This design was run with a modified .lib file in place of the original IHP SG13G2 PDK's. Gate delays, capacitances and power were changed (see the excerpt below), so these are not the results of the original IHP SG13G2. The PDK's .lef, .gds and wire RC files are unchanged.

**src/rtl/sum_result_fifo.sv**
```systemverilog
// First-word-fall-through result FIFO behind the registered adder stage.
// The adder cannot be stalled, so an input that arrives while the FIFO is full is dropped and counted.
module sum_result_fifo #(
  parameter int W      = 12,
  parameter int DEPTH  = 4,
  parameter int CNT_W  = $clog2(DEPTH + 1),
  parameter int DROP_W = 8
) (
  input  logic              clk,
  input  logic              rst_n,
  input  logic              in_valid,
  input  logic [W-1:0]      in_data,
  output logic              out_valid,
  input  logic              out_ready,
  output logic [W-1:0]      out_data,
  output logic [CNT_W-1:0]  count,
  output logic              full,
  output logic              empty,
  output logic              overflow,
  output logic [DROP_W-1:0] drop_cnt
);

  localparam int PTR_W = $clog2(DEPTH);

  logic [W-1:0]     mem [DEPTH];
  logic [PTR_W-1:0] rd_ptr;
  logic [PTR_W-1:0] wr_ptr;
  logic             pop;
  logic             push;
  logic             drop;

  // Output handshake: a word transfers on any cycle where out_valid and out_ready
  // are both high; out_valid/out_data never depend on out_ready or on the input side.
  assign full      = (count == CNT_W'(DEPTH));
  assign empty     = (count == '0);
  assign out_valid = !empty;
  assign out_data  = out_valid ? mem[rd_ptr] : '0;

  assign pop  = out_valid & out_ready;
  // A pop in the same cycle frees the slot, so a full FIFO can still accept.
  assign push = in_valid & (!full | pop);
  assign drop = in_valid & full & !pop;

  always_ff @(posedge clk) begin
    if (rst_n && push) begin
      mem[wr_ptr] <= in_data;
    end
  end

  always_ff @(posedge clk) begin
    if (!rst_n) begin
      rd_ptr   <= '0;
      wr_ptr   <= '0;
      count    <= '0;
      overflow <= 1'b0;
      drop_cnt <= '0;
    end else begin
      if (push) begin
        wr_ptr <= wr_ptr + PTR_W'(1);
      end
      if (pop) begin
        rd_ptr <= rd_ptr + PTR_W'(1);
      end
      count <= count + CNT_W'(push) - CNT_W'(pop);
      if (drop) begin
        overflow <= 1'b1;
        if (drop_cnt != '1) begin
          drop_cnt <= drop_cnt + DROP_W'(1);
        end
      end
    end
  end

endmodule
```
**config.mk**
```make
export PLATFORM = ihp-sg13g2
export DESIGN_NAME = sum_result_fifo
export DESIGN_NICKNAME = d
export VERILOG_FILES = /design/src/rtl/sum_result_fifo.sv
export SDC_FILE = /design/constraint.sdc
export NUM_CORES = 1
export LEC_CHECK = 0
export ABC_AREA = 1
export BUFFER_PORTS_ARGS = -buffer_cell sg13g2_buf_1
export CORE_AREA = 20 20 124 127
export CTS_CLUSTER_DIAMETER = 40
export DETAILED_ROUTE_END_ITERATION = 12
export DIE_AREA = 0 0 144 147
export GPL_TIMING_DRIVEN = 0
export HOLD_SLACK_MARGIN = 0.1
export LIB_FILES = /design/modified/sg13g2_stdcell_typ_1p20V_25C.lib
export PLACE_DENSITY = 0.88
export SYNTH_ARGS = -nofsm -noshare
export SYNTH_HDL_FRONTEND = slang
export SYNTH_SLANG_ARGS = --single-unit
```
**constraint.sdc**
```tcl
create_clock -name clk -period 1 [get_ports clk]
set_input_delay 0.1 -clock clk [delete_from_list [all_inputs] [get_ports clk]]
set_output_delay 0.1 -clock clk [all_outputs]
set_load 0.005 [all_outputs]
```
**ihp-sg13g2_excerpts/config.mk**
```make
# Some lines of ihp-sg13g2/config.mk
# The design's config.mk overrides what is set with ?=.
export DONT_USE_CELLS += \
sg13g2_lgcp_1 \
sg13g2_sighold \
sg13g2_slgcp_1 \
sg13g2_dfrbp_2
export CORE_MARGIN ?= 17.5
export PLACE_DENSITY ?= 0.65
export MIN_ROUTING_LAYER    ?= Metal2
export MAX_ROUTING_LAYER    ?= Metal5
```
**ihp-sg13g2_excerpts/tech.lef**
```lef
# Some lines of ihp-sg13g2/lef/sg13g2_tech.lef
LAYER Metal2
  TYPE ROUTING ;
  DIRECTION VERTICAL ;
  PITCH 0.48 ;
  WIDTH 0.20 ;
END Metal2
LAYER Metal3
  TYPE ROUTING ;
  DIRECTION HORIZONTAL ;
  PITCH 0.42 ;
  WIDTH 0.20 ;
END Metal3
LAYER Metal4
  TYPE ROUTING ;
  DIRECTION VERTICAL ;
  PITCH 0.48 ;
  WIDTH 0.20 ;
END Metal4
LAYER Metal5
  TYPE ROUTING ;
  DIRECTION HORIZONTAL ;
  PITCH 0.42 ;
  WIDTH 0.20 ;
END Metal5
# Some lines of ihp-sg13g2/lef/sg13g2_stdcell.lef
SITE CoreSite
  CLASS CORE ;
  SIZE 0.48 BY 3.78 ;
END CoreSite
```
**ihp-sg13g2_excerpts/setRC.tcl**
```tcl
# Some lines of ihp-sg13g2/setRC.tcl
# kohm/um and pF/um, for estimates until the routed wires are extracted.
set_layer_rc -layer Metal2 -resistance 2.53519E-03 -capacitance 1.69121E-04
set_layer_rc -layer Metal3 -resistance 1.54329E-03 -capacitance 1.82832E-04
set_layer_rc -layer Metal4 -resistance 6.31424E-04 -capacitance 1.66454E-04
set_layer_rc -layer Metal5 -resistance 6.84051E-04 -capacitance 8.57431E-05
set_wire_rc -signal -resistance 2.07259E-03 -capacitance 1.73072E-04
set_wire_rc -clock -resistance 2.48603E-03 -capacitance 1.44812E-04
```
**ihp-sg13g2_excerpts/modified/cells.lib**
```liberty
/* Modified .lib (not the original IHP SG13G2 values) */
/* An excerpt, not the whole library; the values are the modified ones that the flow read. Cells:
   for some kinds of gate, the type with the most total area after synthesis of the first run. It
   also covers part of the worst setup path after layout of the first run. Some of that path's arcs
   have their delay table, with only the index points near the path's slews and loads. The other
   tables are samples, cut to their first index points. Other cells, attributes and tables are
   omitted. */
/* /design/modified/sg13g2_stdcell_typ_1p20V_25C.lib (modified) */
library (sg13g2_stdcell_typ_1p20V_25C) {
  delay_model : table_lookup;
  capacitive_load_unit (1,pf);
  leakage_power_unit : "1pW";
  time_unit : "1ns";
  voltage_unit : "1V";
  input_threshold_pct_fall : 50;
  input_threshold_pct_rise : 50;
  nom_voltage : 1.2;
  output_threshold_pct_fall : 50;
  output_threshold_pct_rise : 50;
  slew_lower_threshold_pct_fall : 20;
  slew_lower_threshold_pct_rise : 20;
  slew_upper_threshold_pct_fall : 80;
  slew_upper_threshold_pct_rise : 80;
  power_lut_template (POWER_7x7ds1) {
    variable_1 : input_transition_time;
    variable_2 : total_output_net_capacitance;
  }
  lu_table_template (TIMING_DELAY_7x7ds1) {
    variable_1 : input_net_transition;
    variable_2 : total_output_net_capacitance;
  }
  power_lut_template (passive_POWER_7x1ds1) {
    variable_1 : input_transition_time;
  }
  cell (sg13g2_a21oi_1) {
    area : 9.072;
    cell_leakage_power : 64.1071;
    pin (Y) {
      direction : "output";
      function : "!((A1*A2)+B1)";
      internal_power () {
        related_pin : "B1";
        rise_power (POWER_7x7ds1) {
          index_1 ("0.0186, 0.0966");
          index_2 ("0.001, 0.0234, 0.039");
          values ( \
            "0.00326307, 0.00391413, 0.00385407", \
            "0.00317658, 0.00355201, 0.0036219" \
          );
        }
      }
    }
    pin (A1) {
      direction : "input";
      capacitance : 0.00295364;
      rise_capacitance : 0.0029262;
      fall_capacitance : 0.00298108;
    }
    pin (A2) {
      direction : "input";
      capacitance : 0.0029885;
      rise_capacitance : 0.0030339;
      fall_capacitance : 0.0029431;
    }
    pin (B1) {
      direction : "input";
      capacitance : 0.00282072;
      rise_capacitance : 0.00288982;
      fall_capacitance : 0.00275163;
    }
  }
  cell (sg13g2_a21oi_2) {
    area : 14.5152;
    pin (Y) {
      direction : "output";
      function : "!((A1*A2)+B1)";
      timing () {
        related_pin : "A1";
        timing_sense : negative_unate;
        timing_type : combinational;
        cell_fall (TIMING_DELAY_7x7ds1) {
          index_1 ("0.174, 0.3294");
          index_2 ("0.001, 0.0468");
          values ( \
            "0.079052, 0.208239", \
            "0.101869, 0.26545" \
          );
        }
      }
    }
    pin (A1) {
      direction : "input";
      capacitance : 0.00569678;
      rise_capacitance : 0.00564295;
      fall_capacitance : 0.0057506;
    }
    pin (A2) {
      direction : "input";
      capacitance : 0.00595867;
      rise_capacitance : 0.00604793;
      fall_capacitance : 0.00586942;
    }
    pin (B1) {
      direction : "input";
      capacitance : 0.00552731;
      rise_capacitance : 0.00566602;
      fall_capacitance : 0.00538859;
    }
  }
  cell (sg13g2_and2_1) {
    area : 9.072;
    cell_leakage_power : 92.1987;
    pin (X) {
      direction : "output";
      function : "(A*B)";
      timing () {
        related_pin : "A";
        timing_sense : positive_unate;
        timing_type : combinational;
        cell_rise (TIMING_DELAY_7x7ds1) {
          index_1 ("0.0186, 0.0966");
          index_2 ("0.001, 0.0234");
          values ( \
            "0.0397785, 0.0810492", \
            "0.0590923, 0.100947" \
          );
        }
      }
    }
    pin (A) {
      direction : "input";
      capacitance : 0.00266969;
      rise_capacitance : 0.00267159;
      fall_capacitance : 0.00266778;
    }
    pin (B) {
      direction : "input";
      capacitance : 0.00266293;
      rise_capacitance : 0.00271897;
      fall_capacitance : 0.00260688;
    }
  }
  cell (sg13g2_buf_16) {
    area : 45.36;
    pin (X) {
      direction : "output";
      function : "A";
      timing () {
        related_pin : "A";
        timing_sense : positive_unate;
        timing_type : combinational;
        cell_fall (TIMING_DELAY_7x7ds1) {
          index_1 ("0.0186, 0.0966");
          index_2 ("0.001, 0.3744");
          values ( \
            "0.0694352, 0.142516", \
            "0.110173, 0.184677" \
          );
        }
      }
    }
    pin (A) {
      direction : "input";
      capacitance : 0.0167089;
      rise_capacitance : 0.0169891;
      fall_capacitance : 0.0164287;
    }
  }
  cell (sg13g2_buf_2) {
    area : 9.072;
    pin (X) {
      direction : "output";
      function : "A";
      timing () {
        related_pin : "A";
        timing_sense : positive_unate;
        timing_type : combinational;
        cell_fall (TIMING_DELAY_7x7ds1) {
          index_1 ("0.0186, 0.0966");
          index_2 ("0.001, 0.0468, 0.078");
          values ( \
            "0.0671525, 0.134825, 0.173477", \
            "0.107062, 0.176164, 0.214909" \
          );
        }
      }
    }
    pin (A) {
      direction : "input";
      capacitance : 0.00256687;
      rise_capacitance : 0.00260974;
      fall_capacitance : 0.00252401;
    }
  }
  cell (sg13g2_buf_8) {
    area : 23.5872;
    cell_leakage_power : 311.711;
    pin (X) {
      direction : "output";
      function : "A";
    }
    pin (A) {
      direction : "input";
      capacitance : 0.00839446;
      rise_capacitance : 0.00853467;
      fall_capacitance : 0.00825427;
    }
  }
  cell (sg13g2_dfrbpq_1) {
    area : 48.9888;
    cell_leakage_power : 290.994;
    pin (Q) {
      direction : "output";
      function : "IQ";
    }
    pin (CLK) {
      direction : "input";
      capacitance : 0.00227114;
      rise_capacitance : 0.00243487;
      fall_capacitance : 0.00208012;
      internal_power () {
        rise_power (passive_POWER_7x1ds1) {
          index_1 ("0.0186, 0.0966, 0.174");
          values ( \
            "0.0128143, 0.0123662, 0.0123968" \
          );
        }
      }
    }
    pin (D) {
      direction : "input";
      capacitance : 0.00116409;
      rise_capacitance : 0.00115581;
      fall_capacitance : 0.00117237;
    }
    pin (RESET_B) {
      direction : "input";
      capacitance : 0.00417106;
      rise_capacitance : 0.0041792;
      fall_capacitance : 0.00416427;
    }
    ff (IQ,IQN) {
      clear : "RESET_B'";
      clocked_on : "CLK";
      next_state : "D";
    }
  }
  cell (sg13g2_dfrbpq_2) {
    area : 50.8032;
    pin (Q) {
      direction : "output";
      function : "IQ";
      timing () {
        related_pin : "CLK";
        timing_sense : non_unate;
        timing_type : rising_edge;
        cell_rise (TIMING_DELAY_7x7ds1) {
          index_1 ("0.0186, 0.0966");
          index_2 ("0.001, 0.0468, 0.078");
          values ( \
            "0.167479, 0.239245, 0.282804", \
            "0.205028, 0.276785, 0.320311" \
          );
        }
      }
    }
    pin (CLK) {
      direction : "input";
      capacitance : 0.00227883;
      rise_capacitance : 0.00244284;
      fall_capacitance : 0.00208748;
    }
    pin (D) {
      direction : "input";
      capacitance : 0.00116709;
      rise_capacitance : 0.00115893;
      fall_capacitance : 0.00117526;
    }
    pin (RESET_B) {
      direction : "input";
      capacitance : 0.00420719;
      rise_capacitance : 0.00421569;
      fall_capacitance : 0.00420011;
    }
    ff (IQ,IQN) {
      clear : "RESET_B'";
      clocked_on : "CLK";
      next_state : "D";
    }
  }
  cell (sg13g2_inv_1) {
    area : 5.4432;
    cell_leakage_power : 51.6626;
    pin (Y) {
      direction : "output";
      function : "!(A)";
    }
    pin (A) {
      direction : "input";
      capacitance : 0.00212191;
      rise_capacitance : 0.00216021;
      fall_capacitance : 0.00208363;
    }
  }
  cell (sg13g2_inv_4) {
    area : 10.8864;
    pin (Y) {
      direction : "output";
      function : "!(A)";
      timing () {
        related_pin : "A";
        timing_sense : negative_unate;
        timing_type : combinational;
        cell_fall (TIMING_DELAY_7x7ds1) {
          index_1 ("0.0186, 0.0966, 0.174");
          index_2 ("0.001, 0.0936");
          values ( \
            "0.0118732, 0.0526434", \
            "0.0233456, 0.0859042", \
            "0.0291517, 0.110688" \
          );
        }
      }
    }
    pin (A) {
      direction : "input";
      capacitance : 0.00830361;
      rise_capacitance : 0.0084525;
      fall_capacitance : 0.00815465;
    }
  }
  cell (sg13g2_nand2_1) {
    area : 7.2576;
    cell_leakage_power : 71.4961;
    pin (Y) {
      direction : "output";
      function : "!(A*B)";
      timing () {
        related_pin : "A";
        timing_sense : negative_unate;
        timing_type : combinational;
        cell_rise (TIMING_DELAY_7x7ds1) {
          index_1 ("0.0186, 0.0966, 0.174");
          index_2 ("0.001, 0.0234");
          values ( \
            "0.0220365, 0.0842545", \
            "0.0423944, 0.125628", \
            "0.0525539, 0.158409" \
          );
        }
      }
    }
    pin (A) {
      direction : "input";
      capacitance : 0.00297251;
      rise_capacitance : 0.00301547;
      fall_capacitance : 0.00292955;
    }
    pin (B) {
      direction : "input";
      capacitance : 0.00306746;
      rise_capacitance : 0.00318891;
      fall_capacitance : 0.00294601;
    }
  }
  cell (sg13g2_nor2_1) {
    area : 7.2576;
    cell_leakage_power : 44.7787;
    pin (Y) {
      direction : "output";
      function : "!(A+B)";
      timing () {
        related_pin : "A";
        timing_sense : negative_unate;
        timing_type : combinational;
        cell_rise (TIMING_DELAY_7x7ds1) {
          index_1 ("0.0186, 0.0966");
          index_2 ("0.001, 0.0234, 0.039");
          values ( \
            "0.0314609, 0.129688, 0.197022", \
            "0.049208, 0.15303, 0.220591" \
          );
        }
      }
      internal_power () {
        related_pin : "B";
        rise_power (POWER_7x7ds1) {
          index_1 ("0.0186, 0.0966, 0.174");
          index_2 ("0.001, 0.0234, 0.039");
          values ( \
            "0.00291996, 0.00346611, 0.00346939", \
            "0.00281092, 0.003135, 0.00318143", \
            "0.00301235, 0.00310609, 0.00313098" \
          );
        }
      }
    }
    pin (A) {
      direction : "input";
      capacitance : 0.00243254;
      rise_capacitance : 0.00240974;
      fall_capacitance : 0.00245534;
    }
    pin (B) {
      direction : "input";
      capacitance : 0.00233525;
      rise_capacitance : 0.00239422;
      fall_capacitance : 0.00227627;
    }
  }
  cell (sg13g2_o21ai_1) {
    area : 9.072;
    cell_leakage_power : 59.5208;
    pin (Y) {
      direction : "output";
      function : "!((A1+A2)*B1)";
      timing () {
        related_pin : "A1";
        timing_sense : negative_unate;
        timing_type : combinational;
        cell_rise (TIMING_DELAY_7x7ds1) {
          index_1 ("0.0186, 0.0966");
          index_2 ("0.001, 0.0234, 0.039");
          values ( \
            "0.0621626, 0.207973, 0.307815", \
            "0.0886739, 0.23811, 0.338215" \
          );
        }
      }
    }
    pin (A1) {
      direction : "input";
      capacitance : 0.00259609;
      rise_capacitance : 0.00266742;
      fall_capacitance : 0.00252477;
    }
    pin (A2) {
      direction : "input";
      capacitance : 0.00257226;
      rise_capacitance : 0.00271621;
      fall_capacitance : 0.00242832;
    }
    pin (B1) {
      direction : "input";
      capacitance : 0.00247142;
      rise_capacitance : 0.00254071;
      fall_capacitance : 0.00240212;
    }
  }
  cell (sg13g2_tiehi) {
    area : 7.2576;
    cell_leakage_power : 36.5816;
    pin (L_HI) {
      direction : "output";
      function : "1";
    }
  }
  cell (sg13g2_xnor2_1) {
    area : 14.5152;
    cell_leakage_power : 167.5;
    pin (Y) {
      direction : "output";
      function : "!(A^B)";
      timing () {
        related_pin : "A";
        timing_sense : non_unate;
        timing_type : combinational;
        cell_rise (TIMING_DELAY_7x7ds1) {
          index_1 ("0.0186, 0.0966");
          index_2 ("0.001, 0.0234");
          values ( \
            "0.0500444, 0.171502", \
            "0.0753828, 0.201096" \
          );
        }
      }
    }
    pin (A) {
      direction : "input";
      capacitance : 0.0059591;
      rise_capacitance : 0.00599428;
      fall_capacitance : 0.00592392;
    }
    pin (B) {
      direction : "input";
      capacitance : 0.00539361;
      rise_capacitance : 0.00541619;
      fall_capacitance : 0.00537103;
    }
  }
}
```
The following results are with the modified .lib, not the original.
* Yosys cells after proc, flatten, opt, wreduce, memory -nomap -nowiden
Memories as Yosys holds them, arrays and structs flattened. A register that Yosys moved wholly into a read port is not among the register bits.
Cells that the tools add are included.
** Word-level totals
- Register bits :: 16
- Bits in latches :: 0
- Memory bits (writable) :: 48
- Bits in read-only memories :: 0
- Input bits :: 16
- Logic and storage cells :: 29
- Memories kept :: 1
** Memories
- mem :: depth 4, width 12, read ports 1, clocked after memory_dff 1, write ports 1, RTL line 25 : logic [W-1:0] mem [DEPTH];
** Operators by class
- Add/subtract/negate cells :: 5
- Multipliers :: 0
- Divide/modulo/power cells :: 0
- $lt $le $gt $ge :: 0
- Equality and inequality tests :: 2
- Shift-type cells :: 0
- Muxes and demuxes :: 5
- Bitwise operators :: 5
- Reductions and logical operators :: 6
** Operators with widths (count)
- $mux 12 :: 1
- $add 8x1->8 const B :: 1
- $ne 8x8->1 const B :: 1
- $add 2x1->2 const B :: 2
- $and 1x1->1 :: 4
- $mux 2 :: 2
- $add 3x1->3 :: 1
- $eq 3x3->1 const B :: 1
- $logic_not 1->1 :: 3
- $logic_not 3->1 :: 1
- $sub 3x1->3 :: 1
- $mux 1 :: 2
- $reduce_and 2->1 :: 1
- $logic_and 1x1->1 :: 1
- $or 1x1->1 :: 1

* Depth between registers and ports, before layout
Gate-level depths: netlist of the first run.
- Depth after elaboration :: 8
- Depth in mapped cells :: 11
- Gate-level depth less buffers :: 10

* Worst setup path before layout of the first run
No wires, ideal clock.
- Path kind :: flip-flop to flip-flop
- From :: register count[1]
- To :: memory mem[1][0]
- Setup time :: 120 ps
- Arrival time :: 749 ps
- Path slack :: 131 ps
- Stages on the path, launching flop included :: 12
- Path buffers :: 1
- Cell sequence :: dfrbpq_1 -> nor2_2 -> inv_2 -> nor3_2 -> nor2_2 -> inv_2 -> nor2_2 -> inv_2 -> nor3_2 -> buf_8 -> nor2_2 -> a21oi_2
** Between the ends
- Longest elaborated chain between the ends :: 8
** Ends and longest elaborated chain
- from (decl) :: RTL line 16 : output logic [CNT_W-1:0] count,
- from (signal assigned) :: RTL line 64 : count <= count + CNT_W'(push) - CNT_W'(pop);
- $logic_not 3->1 :: RTL line 35 : assign empty = (count == '0);
- $logic_not 1->1 :: RTL line 36 : assign out_valid = !empty;
- $and 1x1->1 :: RTL line 39 : assign pop = out_valid & out_ready;
- $or 1x1->1 (*) :: RTL line 41 : assign push = in_valid & (!full | pop);
- $and 1x1->1 (*) :: RTL line 41
- $logic_and 1x1->1 (*) :: RTL line 45 : if (rst_n && push) begin
- $mux 1 (*) :: RTL line 45
- $mux 1 (not written as such) (*) :: RTL line 46 : mem[wr_ptr] <= in_data;
- to (decl) :: RTL line 25
Mark *: on every way between the ends. The rest lies on a longest branch, timed or not.

* Use of the excerpt's cells after synthesis of the first run
** Cells by type
- dfrbpq_1 :: count 66, total area 3233.3 um^2
- nor2_1 :: count 83, total area 602.4 um^2
- a21oi_1 :: count 45, total area 408.2 um^2
- o21ai_1 :: count 36, total area 326.6 um^2
- a21oi_2 :: count 18, total area 261.3 um^2
- inv_1 :: count 47, total area 255.8 um^2
- buf_8 :: count 7, total area 165.1 um^2
- nand2_1 :: count 14, total area 101.6 um^2
- xnor2_1 :: count 3, total area 43.5 um^2
- and2_1 :: count 3, total area 27.2 um^2
- buf_2 :: count 2, total area 18.1 um^2
- inv_4 :: count 1, total area 10.9 um^2
- tiehi :: count 1, total area 7.3 um^2
- other types (9) :: count 61, total area 613.3 um^2
- total :: count 387, total area 6074.6 um^2

* Cell delays on the worst setup path of the routed design of the first run
With extracted wires. A load is pins plus wire; the timer also models wire resistance, so a delay can differ from the table's value at that load.
** Launch
- Path kind :: flip-flop to output port
- Launch clock arrival :: 0.3686 ns
** Arcs
- dfrbpq_2 :: timing arc CLK -> Q, edges rise -> rise, wire delay to the input 0.0000 ns, input transition 0.0359 ns, fanout 3, load capacitance 0.0199 pF, arc delay 0.2053 ns
- inv_4 :: timing arc A -> Y, edges rise -> fall, wire delay to the input 0.0003 ns, input transition 0.0527 ns, fanout 2, load capacitance 0.0284 pF, arc delay 0.0314 ns
- buf_16 :: timing arc A -> X, edges fall -> fall, wire delay to the input 0.0005 ns, input transition 0.0239 ns, fanout 5, load capacitance 0.0686 pF, arc delay 0.0847 ns
- buf_16 :: timing arc A -> X, edges fall -> fall, wire delay to the input 0.0029 ns, input transition 0.0311 ns, fanout 2, load capacitance 0.0235 pF, arc delay 0.0803 ns
- buf_16 :: timing arc A -> X, edges fall -> fall, wire delay to the input 0.0004 ns, input transition 0.0228 ns, fanout 7, load capacitance 0.0382 pF, arc delay 0.0789 ns
- o21ai_1 :: timing arc A1 -> Y, edges fall -> rise, wire delay to the input 0.0002 ns, input transition 0.0252 ns, fanout 1, load capacitance 0.0179 pF, arc delay 0.1747 ns
- a21oi_2 :: timing arc A1 -> Y, edges rise -> fall, wire delay to the input 0.0005 ns, input transition 0.1912 ns, fanout 1, load capacitance 0.0120 pF, arc delay 0.1133 ns
- buf_2 :: timing arc A -> X, edges fall -> fall, wire delay to the input 0.0002 ns, input transition 0.0776 ns, fanout 1, load capacitance 0.0114 pF, arc delay 0.1129 ns
** End of the path
- Arrival time :: 1.2554 ns
- Data required time :: 0.9000 ns
- Path slack :: -0.3554 ns

The following results are with the modified .lib, not the original.
==> results of run 1 <==
[kinds of logic after synthesis]
family,synth area share
other cells,0.00119
flops,0.532
xor+xnor,0.00956
compound gates,0.166
simple gates,0.203
buf+inv,0.0884
[registers in the layout, indices dropped and copies added (netlist names), named ones only]
name      cells
rd_ptr        2
count         3
wr_ptr        2
overflow      1
mem          48
drop_cnt      8
[layer usage]
metal,GRT usage,vias to the layer above,routed length (um),part of all wire
Metal1,-,1637,-,-
Metal3,0.129,337,6660,0.35
Metal2,0.272,1788,9620,0.51
Metal4,0.00886,2,2750,0.14
Metal5,0,-,4,0.00021
[through the flow]
| step | setup WS, ns | instance area, um2 | utilization |
|---|---|---|---|
| after floorplan | 0.131 | 6550 | - |
| after CTS | -0.283 | 8580 | 0.811 |
| after global routing | -0.437 | 9410 | 0.890 |
| after detailed placement | -0.306 | 6980 | 0.660 |
| after global placement | -0.0105 | 6850 | 0.647 |
| final | -0.355 | 9410 | 0.890 |
[power breakdown]
group / switching, W / total [W] / internal, W
logic: 0.00119 / 0.00254 / 0.00135
registers: 0.000275 / 0.00544 / 0.00517
clock network: 0.000797 / 0.00224 / 0.00145
total: 0.00226 / 0.0102 / 0.00797
[worst register-to-register path, stage by stage (launching register included)]
cell and delay (ns):
dfrbpq_2 0.21, buf_8 0.09, nor2_2 0.03, inv_2 0.02
nor3_2 0.04, nor2_2 0.04, inv_2 0.03, nor2_2 0.05
inv_2 0.03, nor3_2 0.17, buf_8 0.15, buf_16 0.09
nor2_2 0.03, a21oi_2 0.06
[cells in the final DEF, fill, tap and decap left out, drive strengths merged]
cell type    count
a21o             1
a21oi           63
and2             3
buf            145
dfrbpq          66
dlygate4sd3     15
inv             52
nand2           16
nor2            97
nor2b            2
nor3            29
o21ai           36
tiehi           66
xnor2            3
xor2             1
[how the worst max path moves through the flow]
stage                  start           to  slack [ns]  cells past startpoint
floorplan           count[1]    mem[1][0]        0.13                     11
global placement        flop  out_data[4]       -0.01                      6
detailed placement  count[1]   mem[1][11]       -0.31                     11
CTS                     flop  out_data[3]       -0.28                      7
global route            flop  out_data[3]       -0.44                      7
finish                  flop  out_data[3]       -0.36                      7
[repair_timing]
action / 4_1_cts / 5_1_grt
setup buffers: 30 / 13
endpoints found under the setup margin: 64 / 72
resized for setup: 100 / 119
pin swaps: 20 / 36
hold buffers: 15 / 0
hold endpoints to repair: 61 / 0
[final cells by class]
type	count	area, um2	area share
multi-input combinational	251	2700	0.287
inverter	52	321	0.0341
buffer	17	399	0.0424
tie	66	479	0.0509
sequential	66	3250	0.345
timing repair buffer	112	1750	0.186
clock buffer	31	519	0.0551
==> key figures, run 1 <==
GRT
  – Total track usage: 0.0973
  – Largest net degree at the start of global routing: 17
  – First-pass GRT wire length: 22900 um
  – Number of global-route vias before repair: 3344
  – GRT Residual Overflow: 0
  – Initial antenna violation count: 0

Final layout
  – Share of layout cells above drive strength 1: 0.393
  – Final #Nets: 599
  – Finished Layout Cells: 595
  – Fill cell count: 294
  – Ant diodes: 0
  – Layout area overhead: 55.0%

Min path
  – WHS Endpoint: mem[1][10]
  – Hold Path Class: flop to flop
  – WHS Path Cells: 2
  – HP Start: mem[1][10]

Floorplan
  – Core Area: 10600 um2
  – Row count: 27
  – Tap Count: 0
  – Die extent in x: 144 um
  – Vert. Die Dim: 147 um
  – Top Ports: 43
  – Die area: 21200 um2
  – Initial core utilization: 0.574

Power
  – Total power: 0.0102 W
  – Lkg Pwr: 98.0 nW
  – PwrDens: 1090 nW/um2
  – Worst VDD drop: 0.0110 V

Clocking
  – Deepest clock path buffer count: 2
  – Num CTS Buffers: 17
  – Worst skew pair latency: 0.37 ns
  – H-tree depth: 4
  – CTS tree: done
  – CTS Sinks: 66
  – Root buf cell: buf_4
  – Clock-pin transition on the worst setup and hold timing paths: 0.04 ns

Worst setup path
  – Reg2Reg Capture Point: mem[1][9]
  – Required @ worst endpoint: 0.90 ns
  – Worst-path cell chain: inv_4 > buf_16 > buf_16 > buf_16 > o21ai_1 > a21oi_2 > buf_2
  – Largest stage delay on the critical path: 0.21 ns
  – Worst reg2reg path startpoint: count[1]
  – Buf/Inv on CP: 5
  – Worst path slowest cell: dfrbpq_2
  – FF-to-FF path depth: 13
  – Worst path top cell family by delay: buffers and inverters
  – WP data arrival: 1.26 ns
  – Most Frequent Cell on Critical Path: buf_16
  – Critical path launch point type: flop
  – Setup CP Type: flop to output port
  – Crit. End Element: output port
  – Max FO, Critical Path: 7
  – Flop2flop setup slack: -0.16 ns

Logic synthesis
  – Mean Syn Cell Area: 15.7 um2
  – Post-synth top cells: nor2_1, dfrbpq_1, inv_1
  – Post-synthesis sequential area ratio: 0.532
  – Synth unique cells: 22
  – Cell taking the most area after synthesis: dfrbpq_1
  – Post-Syn Instances: 387
  – Primary FF master, synth: dfrbpq_1
  – Area share of the largest cell type after synthesis: 0.532
  – Synth top area cells: dfrbpq_1, nor2_1, a21oi_1
  – Most common cell in the netlist: nor2_1
  – Cell Area, Synth: 6070 um2
  – Syn. warnings: 1
  – Seq cells post-synth: 66

Run
  – Max-cap violations: 0

STA
  – Max transition margin: 0.916
  – Final hold vios: 0
  – Max-fanout violation count: 1
  – Hold Slack: 0.283 ns
  – Total negative slack: -8.62 ns
  – Max-slew violations: 0
  – FMAX: 738 MHz
  – Final setup vio count: 72
  – RSZ-0062 raised after global routing: true
  – Setup ws final: -0.355 ns
  – Final worst-path cycle share: 1.36
  – Tmin final: 1.36 ns
  – Skew final: 0.00497 ns
  – Least-Margin Pin Slew: 0.211 ns

Detailed routing
  – Via density: 6.33
  – Pre-Repair DR Iteration Count: 5
  – Final ANT Viol Nets: 0
  – Routed length per instance: 32.0 um
  – DRC Markers: 0
  – 1st-iter DRT viols: 446
  – Via Count: 3764
  – Routed WL: 19000 um

Placed design
  – Final Wtd Congestion: 0.577
  – IO buf count: 42
  – Placed Cells incl. Taps: 512
  – Dpl hpwl: 9680 um

Outcome
  – Run status: finished with violations
  – Failing checks: max-fanout violations, negative setup slack
Power figures use the tool's default switching activity.
==> run 2, diff against run 1 <==
--- a/config.mk
+++ b/config.mk
@@ -7,14 +7,16 @@
 export LEC_CHECK = 0
 export ABC_AREA = 1
 export BUFFER_PORTS_ARGS = -buffer_cell sg13g2_buf_1
-export CORE_AREA = 20 20 124 127
+export CELL_PAD_IN_SITES_DETAIL_PLACEMENT = 1
+export CELL_PAD_IN_SITES_GLOBAL_PLACEMENT = 1
+export CORE_AREA = 20 20 136 139
 export CTS_CLUSTER_DIAMETER = 40
 export DETAILED_ROUTE_END_ITERATION = 12
-export DIE_AREA = 0 0 144 147
+export DIE_AREA = 0 0 156 159
 export GPL_TIMING_DRIVEN = 0
 export HOLD_SLACK_MARGIN = 0.1
 export LIB_FILES = /design/modified/sg13g2_stdcell_typ_1p20V_25C.lib
-export PLACE_DENSITY = 0.88
+export PLACE_DENSITY = 0.89
 export SYNTH_ARGS = -nofsm -noshare
 export SYNTH_HDL_FRONTEND = slang
 export SYNTH_SLANG_ARGS = --single-unit
The following results are with the modified .lib, not the original.
==> key figures, run 2 (synthesis gave the netlist of run 1 again) <==
Outcome
  – Run status: finished with violations
  – Failing checks: max-fanout violations, negative setup slack

STA
  – Max-fanout violation count: 1 (unchanged)
  – RSZ-0062 raised after global routing: true
  – Final setup vio count: 74 (+2.8%)
  – Final hold vios: 0 (unchanged)
  – Least-Margin Pin Slew: 0.229 ns (+0.0181 ns)
  – Final worst-path cycle share: 1.36 (+0.00794)
  – Setup ws final: -0.363 ns (-0.00794 ns)
  – Skew final: 0.00693 ns (+0.00197 ns)
  – FMAX: 733 MHz (-0.58%)
  – Max-slew violations: 0 (unchanged)
  – Tmin final: 1.36 ns (+0.00794 ns)
  – Total negative slack: -11.99 ns (-3.37 ns)
  – Max transition margin: 0.909 (-0.00723)
  – Hold Slack: 0.284 ns (+0.00158 ns)

Floorplan
  – Vert. Die Dim: 159 um (+8.2%)
  – Die area: 24800 um2 (+17%)
  – Tap Count: 0 (unchanged)
  – Core Area: 13100 um2 (+24%)
  – Row count: 30 (+11%)
  – Top Ports: 43 (unchanged)
  – Die extent in x: 156 um (+8.3%)
  – Initial core utilization: 0.463 (-0.111)

Worst setup path
  – Worst path slowest cell: dfrbpq_2
  – Required @ worst endpoint: 0.90 ns (about the same)
  – Reg2Reg Capture Point: mem[0][6]
  – Crit. End Element: output port
  – Most Frequent Cell on Critical Path: buf_16
  – Max FO, Critical Path: 8 (+1)
  – Setup CP Type: flop to output port
  – WP depth: 8 (+1)
  – Largest stage delay on the critical path: 0.22 ns (about the same)
  – Critical path launch point type: flop
  – FF-to-FF path depth: 14 (+1)
  – Worst-path cell chain: inv_4 > buf_16 > buf_16 > buf_16 > a21oi_2 > o21ai_1 > a21oi_2 > buf_2
  – Buf/Inv on CP: 5 (unchanged)
  – Flop2flop setup slack: -0.23 ns (-0.07 ns)
  – Worst path top cell family by delay: buffers and inverters
  – WP data arrival: 1.26 ns (about the same)
  – Worst reg2reg path startpoint: count[0]

Placed design
  – Post-DP Area: 6980 um2 (unchanged)
  – IO buf count: 42 (unchanged)
  – Dpl hpwl: 10800 um (+11%)
  – Placed Cells incl. Taps: 512 (unchanged)
  – Final Wtd Congestion: 0.499 (-14%)

Clocking
  – CTS tree: done
  – Worst skew pair latency: 0.38 ns (about the same)
  – CTS Sinks: 66 (unchanged)
  – H-tree depth: 4 (unchanged)
  – Clock-pin transition on the worst setup and hold timing paths: 0.04 ns (about the same)
  – Root buf cell: buf_4
  – Deepest clock path buffer count: 2 (unchanged)
  – Num CTS Buffers: 17 (unchanged)

Final layout
  – Max reg flops: 48 (unchanged)
  – Ant diodes: 0 (unchanged)
  – Most frequent cells in the layout: tiehi, dfrbpq_1, nor2_2, nor2_1, a21oi_2
  – Final #Nets: 599 (unchanged)
  – Finished Layout Cells: 595 (unchanged)
  – Finished Cell Area: 9510 um2 (+1.0%)
  – Layout area overhead: 56.6%
  – Reg with most FFs: mem
  – Regs by FF count: mem (48), drop_cnt (8), count (3)
  – Share of layout cells above drive strength 1: 0.417 (+0.0235)
  – Most common cell after layout, fill and taps aside: tiehi

Min path
  – WHS Path Cells: 2 (unchanged)
  – HP Start: mem[3][7]
  – WHS Endpoint: mem[3][7]
  – Hold Path Class: flop to flop

Power
  – Lkg Pwr: 139 nW (+41%)
  – PwrDens: 1110 nW/um2 (+2.0%)
  – Worst VDD drop: 0.0171 V (+55%)
  – Total power: 0.0105 W (+3.0%)

GRT
  – Initial antenna violation count: 0 (unchanged)
  – GR peak layer: Metal2
  – Number of global-route vias before repair: 3773 (+13%)
  – GRT Residual Overflow: 0 (unchanged)
  – Metal4 Usage GRT: 0.0141 (+0.00524)
  – Routing usage on Metal3: 0.147 (+0.0177)
  – Total track usage: 0.111 (+0.0136)
  – Largest net degree at the start of global routing: 17 (unchanged)
  – GRT Metal2 Usage: 0.300 (+0.0284)
  – First-pass GRT wire length: 29700 um (+30%)

Detailed routing
  – Routed length per instance: 39.8 um (+24%)
  – DRC Markers: 0 (unchanged)
  – 1st-iter DRT viols: 378 (-15%)
  – Routed WL: 23700 um (+24%)
  – Final ANT Viol Nets: 0 (unchanged)
  – Pre-Repair DR Iteration Count: 5 (unchanged)
  – Via Count: 3846 (+2.2%)
  – Via density: 6.46 (+2.2%)

Run
  – Max-cap violations: 0 (unchanged)
run 2: worst max path at each step:
| stage | from | end |
|---|---|---|
| after floorplan | count[1] | mem[1][0] |
| after global placement | flop | out_data[10] |
| after detailed placement | count[1] | mem[1][1] |
| after CTS | flop | out_data[10] |
| after global routing | flop | out_data[10] |
| final | flop | out_data[6] |
run 2: final cells by class:
class	instances	area (um2)
Buffer	17	399
Clock buffer	31	519
Fill cell	800	3610
Inverter	52	325
Multi-Input combinational cell	251	2710
Sequential cell	66	3240
Tie cell	66	479
Timing Repair Buffer	112	1840
run 2: worst register-to-register path: cells and delay by family (launching register included):
family	cells	stage delay, ns
AOI/OAI and AO/OA	1	0.06
buffers and inverters	7	0.51
DFF	1	0.20
and+or+nand+nor	6	0.35
run 2: through the flow:
stage | setup WS [ns] | utilization
after floorplan | 0.131 | -
after global placement | -0.0532 | 0.522
after detailed placement | -0.399 | 0.532
after CTS | -0.282 | 0.695
after global routing | -0.446 | 0.725
final | -0.363 | 0.725
run 2: report_power, final:
group / total [W] / switching, W / internal (W)
Sequential: 0.00547 / 0.000305 / 0.00517
Clock: 0.00233 / 0.000882 / 0.00145
Combinational: 0.00274 / 0.00132 / 0.00142
Total: 0.0105 / 0.00251 / 0.00804
run 2: routing by layer:
layer	share of wire	wire, um
Metal2	0.53	12600
Metal3	0.35	8390
Metal4	0.11	2630
Metal5	0.0011	25
run 2: repair_timing:
action                                 in CTS  in global routing
gates cloned                                0                  0
endpoints found under the hold margin      60                  0
pin swaps                                  33                 19
hold buffers                               15                  0
setup endpoints to repair                  67                 76
setup buffers                              36                  8
resized for setup                         177                 64
==> run 3, diff against run 2 <==
--- a/config.mk
+++ b/config.mk
@@ -17,6 +17,7 @@
 export HOLD_SLACK_MARGIN = 0.1
 export LIB_FILES = /design/modified/sg13g2_stdcell_typ_1p20V_25C.lib
 export PLACE_DENSITY = 0.89
+export RECOVER_POWER = 100
 export SYNTH_ARGS = -nofsm -noshare
 export SYNTH_HDL_FRONTEND = slang
 export SYNTH_SLANG_ARGS = --single-unit
The following results are with the modified .lib, not the original.
==> key figures, run 3 (synthesis gave the netlist of run 1 again) <==
Placed design
  – Pre-CTS WS: -0.399 ns (unchanged)
  – Final Wtd Congestion: 0.499 (unchanged)
  – IO buf count: 42 (unchanged)
  – Dpl hpwl: 10800 um (unchanged)
  – Placed Cells incl. Taps: 512 (unchanged)

Clocking
  – Worst skew pair latency: 0.38 ns (about the same)
  – Deepest clock path buffer count: 2 (unchanged)
  – Clock-pin transition on the worst setup and hold timing paths: 0.04 ns (about the same)
  – CTS tree: done
  – H-tree depth: 4 (unchanged)
  – Root buf cell: buf_4
  – Num CTS Buffers: 17 (unchanged)
  – CTS Sinks: 66 (unchanged)

STA
  – Final hold vios: 0 (unchanged)
  – Final setup vio count: 77 (+4.1%)
  – Least-Margin Pin Slew: 0.220 ns (-0.00838 ns)
  – Setup ws final: -0.361 ns (+0.00251 ns)
  – Max transition margin: 0.912 (+0.00334)
  – RSZ-0062 raised after global routing: true
  – Max-slew violations: 0 (unchanged)
  – Max-fanout violation count: 1 (unchanged)
  – Tmin final: 1.36 ns (-0.00251 ns)
  – FMAX: 735 MHz (+0.18%)
  – Final worst-path cycle share: 1.36 (-0.00251)
  – Skew final: 0.00634 ns (-0.000596 ns)

GRT
  – First-pass GRT wire length: 29700 um (unchanged)
  – GRT Residual Overflow: 0 (unchanged)
  – Initial antenna violation count: 0 (unchanged)
  – Number of global-route vias before repair: 3773 (unchanged)
  – Total track usage: 0.111 (unchanged)
  – Largest net degree at the start of global routing: 17 (unchanged)

Min path
  – HP Start: mem[3][7]
  – Hold Path Class: flop to flop
  – WHS Endpoint: mem[3][7]
  – WHS Path Cells: 2 (unchanged)

Worst setup path
  – Worst reg2reg path startpoint: count[0]
  – WP data arrival: 1.26 ns (about the same)
  – Crit. End Element: output port
  – Reg2Reg Capture Point: mem[0][6]
  – Worst-path cell chain: inv_4 > buf_16 > buf_16 > buf_16 > a21oi_2 > o21ai_1 > a21oi_2 > buf_2
  – Setup CP Type: flop to output port
  – Worst path slowest cell: dfrbpq_2
  – Largest stage delay on the critical path: 0.22 ns (about the same)
  – FF-to-FF path depth: 14 (unchanged)
  – Buf/Inv on CP: 5 (unchanged)
  – Worst path top cell family by delay: buffers and inverters
  – Required @ worst endpoint: 0.90 ns (about the same)
  – Critical path launch point type: flop
  – Flop2flop setup slack: -0.27 ns (-0.04 ns)
  – Max FO, Critical Path: 8 (unchanged)
  – Most Frequent Cell on Critical Path: buf_16

Final layout
  – Ant diodes: 0 (unchanged)
  – Layout area overhead: 56.2%
  – Final #Nets: 599 (unchanged)
  – Regs by FF count: mem (48), drop_cnt (8), count (3)
  – Most frequent cells in the layout: tiehi, dfrbpq_1, nor2_2, nor2_1, a21oi_2
  – Fill cell count: 806 (+0.75%)
  – Finished Layout Cells: 595 (unchanged)
  – Reg with most FFs: mem
  – Most common cell after layout, fill and taps aside: tiehi
  – Max reg flops: 48 (unchanged)
  – Share of layout cells above drive strength 1: 0.408 (-0.00840)

Floorplan
  – Row count: 30 (unchanged)
  – Core Area: 13100 um2 (unchanged)
  – Die extent in x: 156 um (unchanged)
  – Tap Count: 0 (unchanged)
  – Vert. Die Dim: 159 um (unchanged)
  – Die area: 24800 um2 (unchanged)
  – Top Ports: 43 (unchanged)
  – Initial core utilization: 0.463 (unchanged)

Detailed routing
  – Routed WL: 23800 um (+0.33%)
  – 1st-iter DRT viols: 421 (+11%)
  – Pre-Repair DR Iteration Count: 4 (-1)
  – Via density: 6.45 (-0.26%)
  – Routed length per instance: 39.9 um (+0.33%)
  – Via Count: 3836 (-0.26%)
  – Final ANT Viol Nets: 0 (unchanged)
  – DRC Markers: 0 (unchanged)

Outcome
  – Run status: finished with violations
  – Failing checks: max-fanout violations, negative setup slack

Power
  – Lkg Pwr: 139 nW (about the same)
  – Worst VDD drop: 0.0172 V (+0.30%)
  – PwrDens: 1110 nW/um2 (-0.18%)

Run
  – Max-cap violations: 0 (unchanged)
-- run 3: worst min-delay path: cells and delay by family (launching register included) --
family / cells / cell delay [ns]
simple gates: 1 / 0.05
flops: 1 / 0.19
compound gates: 1 / 0.02
-- run 3: repair_timing --
item,in CTS,in global routing
endpoints found under the setup margin,67,76
pin swaps,33,19
hold endpoints to repair,60,0
gates resized for setup,177,64
setup buffers,36,8
hold buffers,15,0
-- run 3: cell type report --
cell class / count / area (um2) / share of cell area
multi-input cells: 251 / 2710 / 0.285
flip-flops and latches: 66 / 3240 / 0.342
plain buffers: 17 / 399 / 0.0421
inverters: 52 / 325 / 0.0342
repair buffers: 112 / 1820 / 0.192
tie cells: 66 / 479 / 0.0505
clock buffers: 31 / 519 / 0.0547
-- run 3: worst max-delay path by stage --
stage	start	to	slack, ns	cells past startpoint
3_3_place_gp	flop	out_data[10]	-0.05	5
6_report	flop	out_data[6]	-0.36	8
2_1_floorplan	count[1]	mem[1][0]	0.13	11
3_5_place_dp	count[1]	mem[1][1]	-0.40	11
5_1_grt	flop	out_data[10]	-0.45	7
4_1_cts	flop	out_data[10]	-0.28	7
-- run 3: report_power, final --
group,internal [W],total [W],switching (W)
registers,0.00516,0.00547,0.000307
logic,0.00139,0.00270,0.00131
clock network,0.00145,0.00232,0.000877
-- run 3: routing by layer --
| layer | global-route usage | wire (um) |
|---|---|---|
| Metal2 | 0.300 | 12700 |
| Metal5 | 0 | 71 |
| Metal3 | 0.147 | 8430 |
| Metal4 | 0.0141 | 2500 |
-- run 3: metrics by stage --
step	TNS (ns)	power, W	hold slack [ns]	utilization	cell area, um2
finish	-14.61	0.0105	0.286	0.723	9490
global placement	-0.195	0.00669	0.264	0.522	6850
floorplan	0	0.00629	0.191	-	6550
detailed placement	-14.26	0.00685	0.271	0.532	6980
global route	-19.41	0.0108	0.297	0.723	9490
CTS	-5.35	0.00977	0.279	0.695	9120
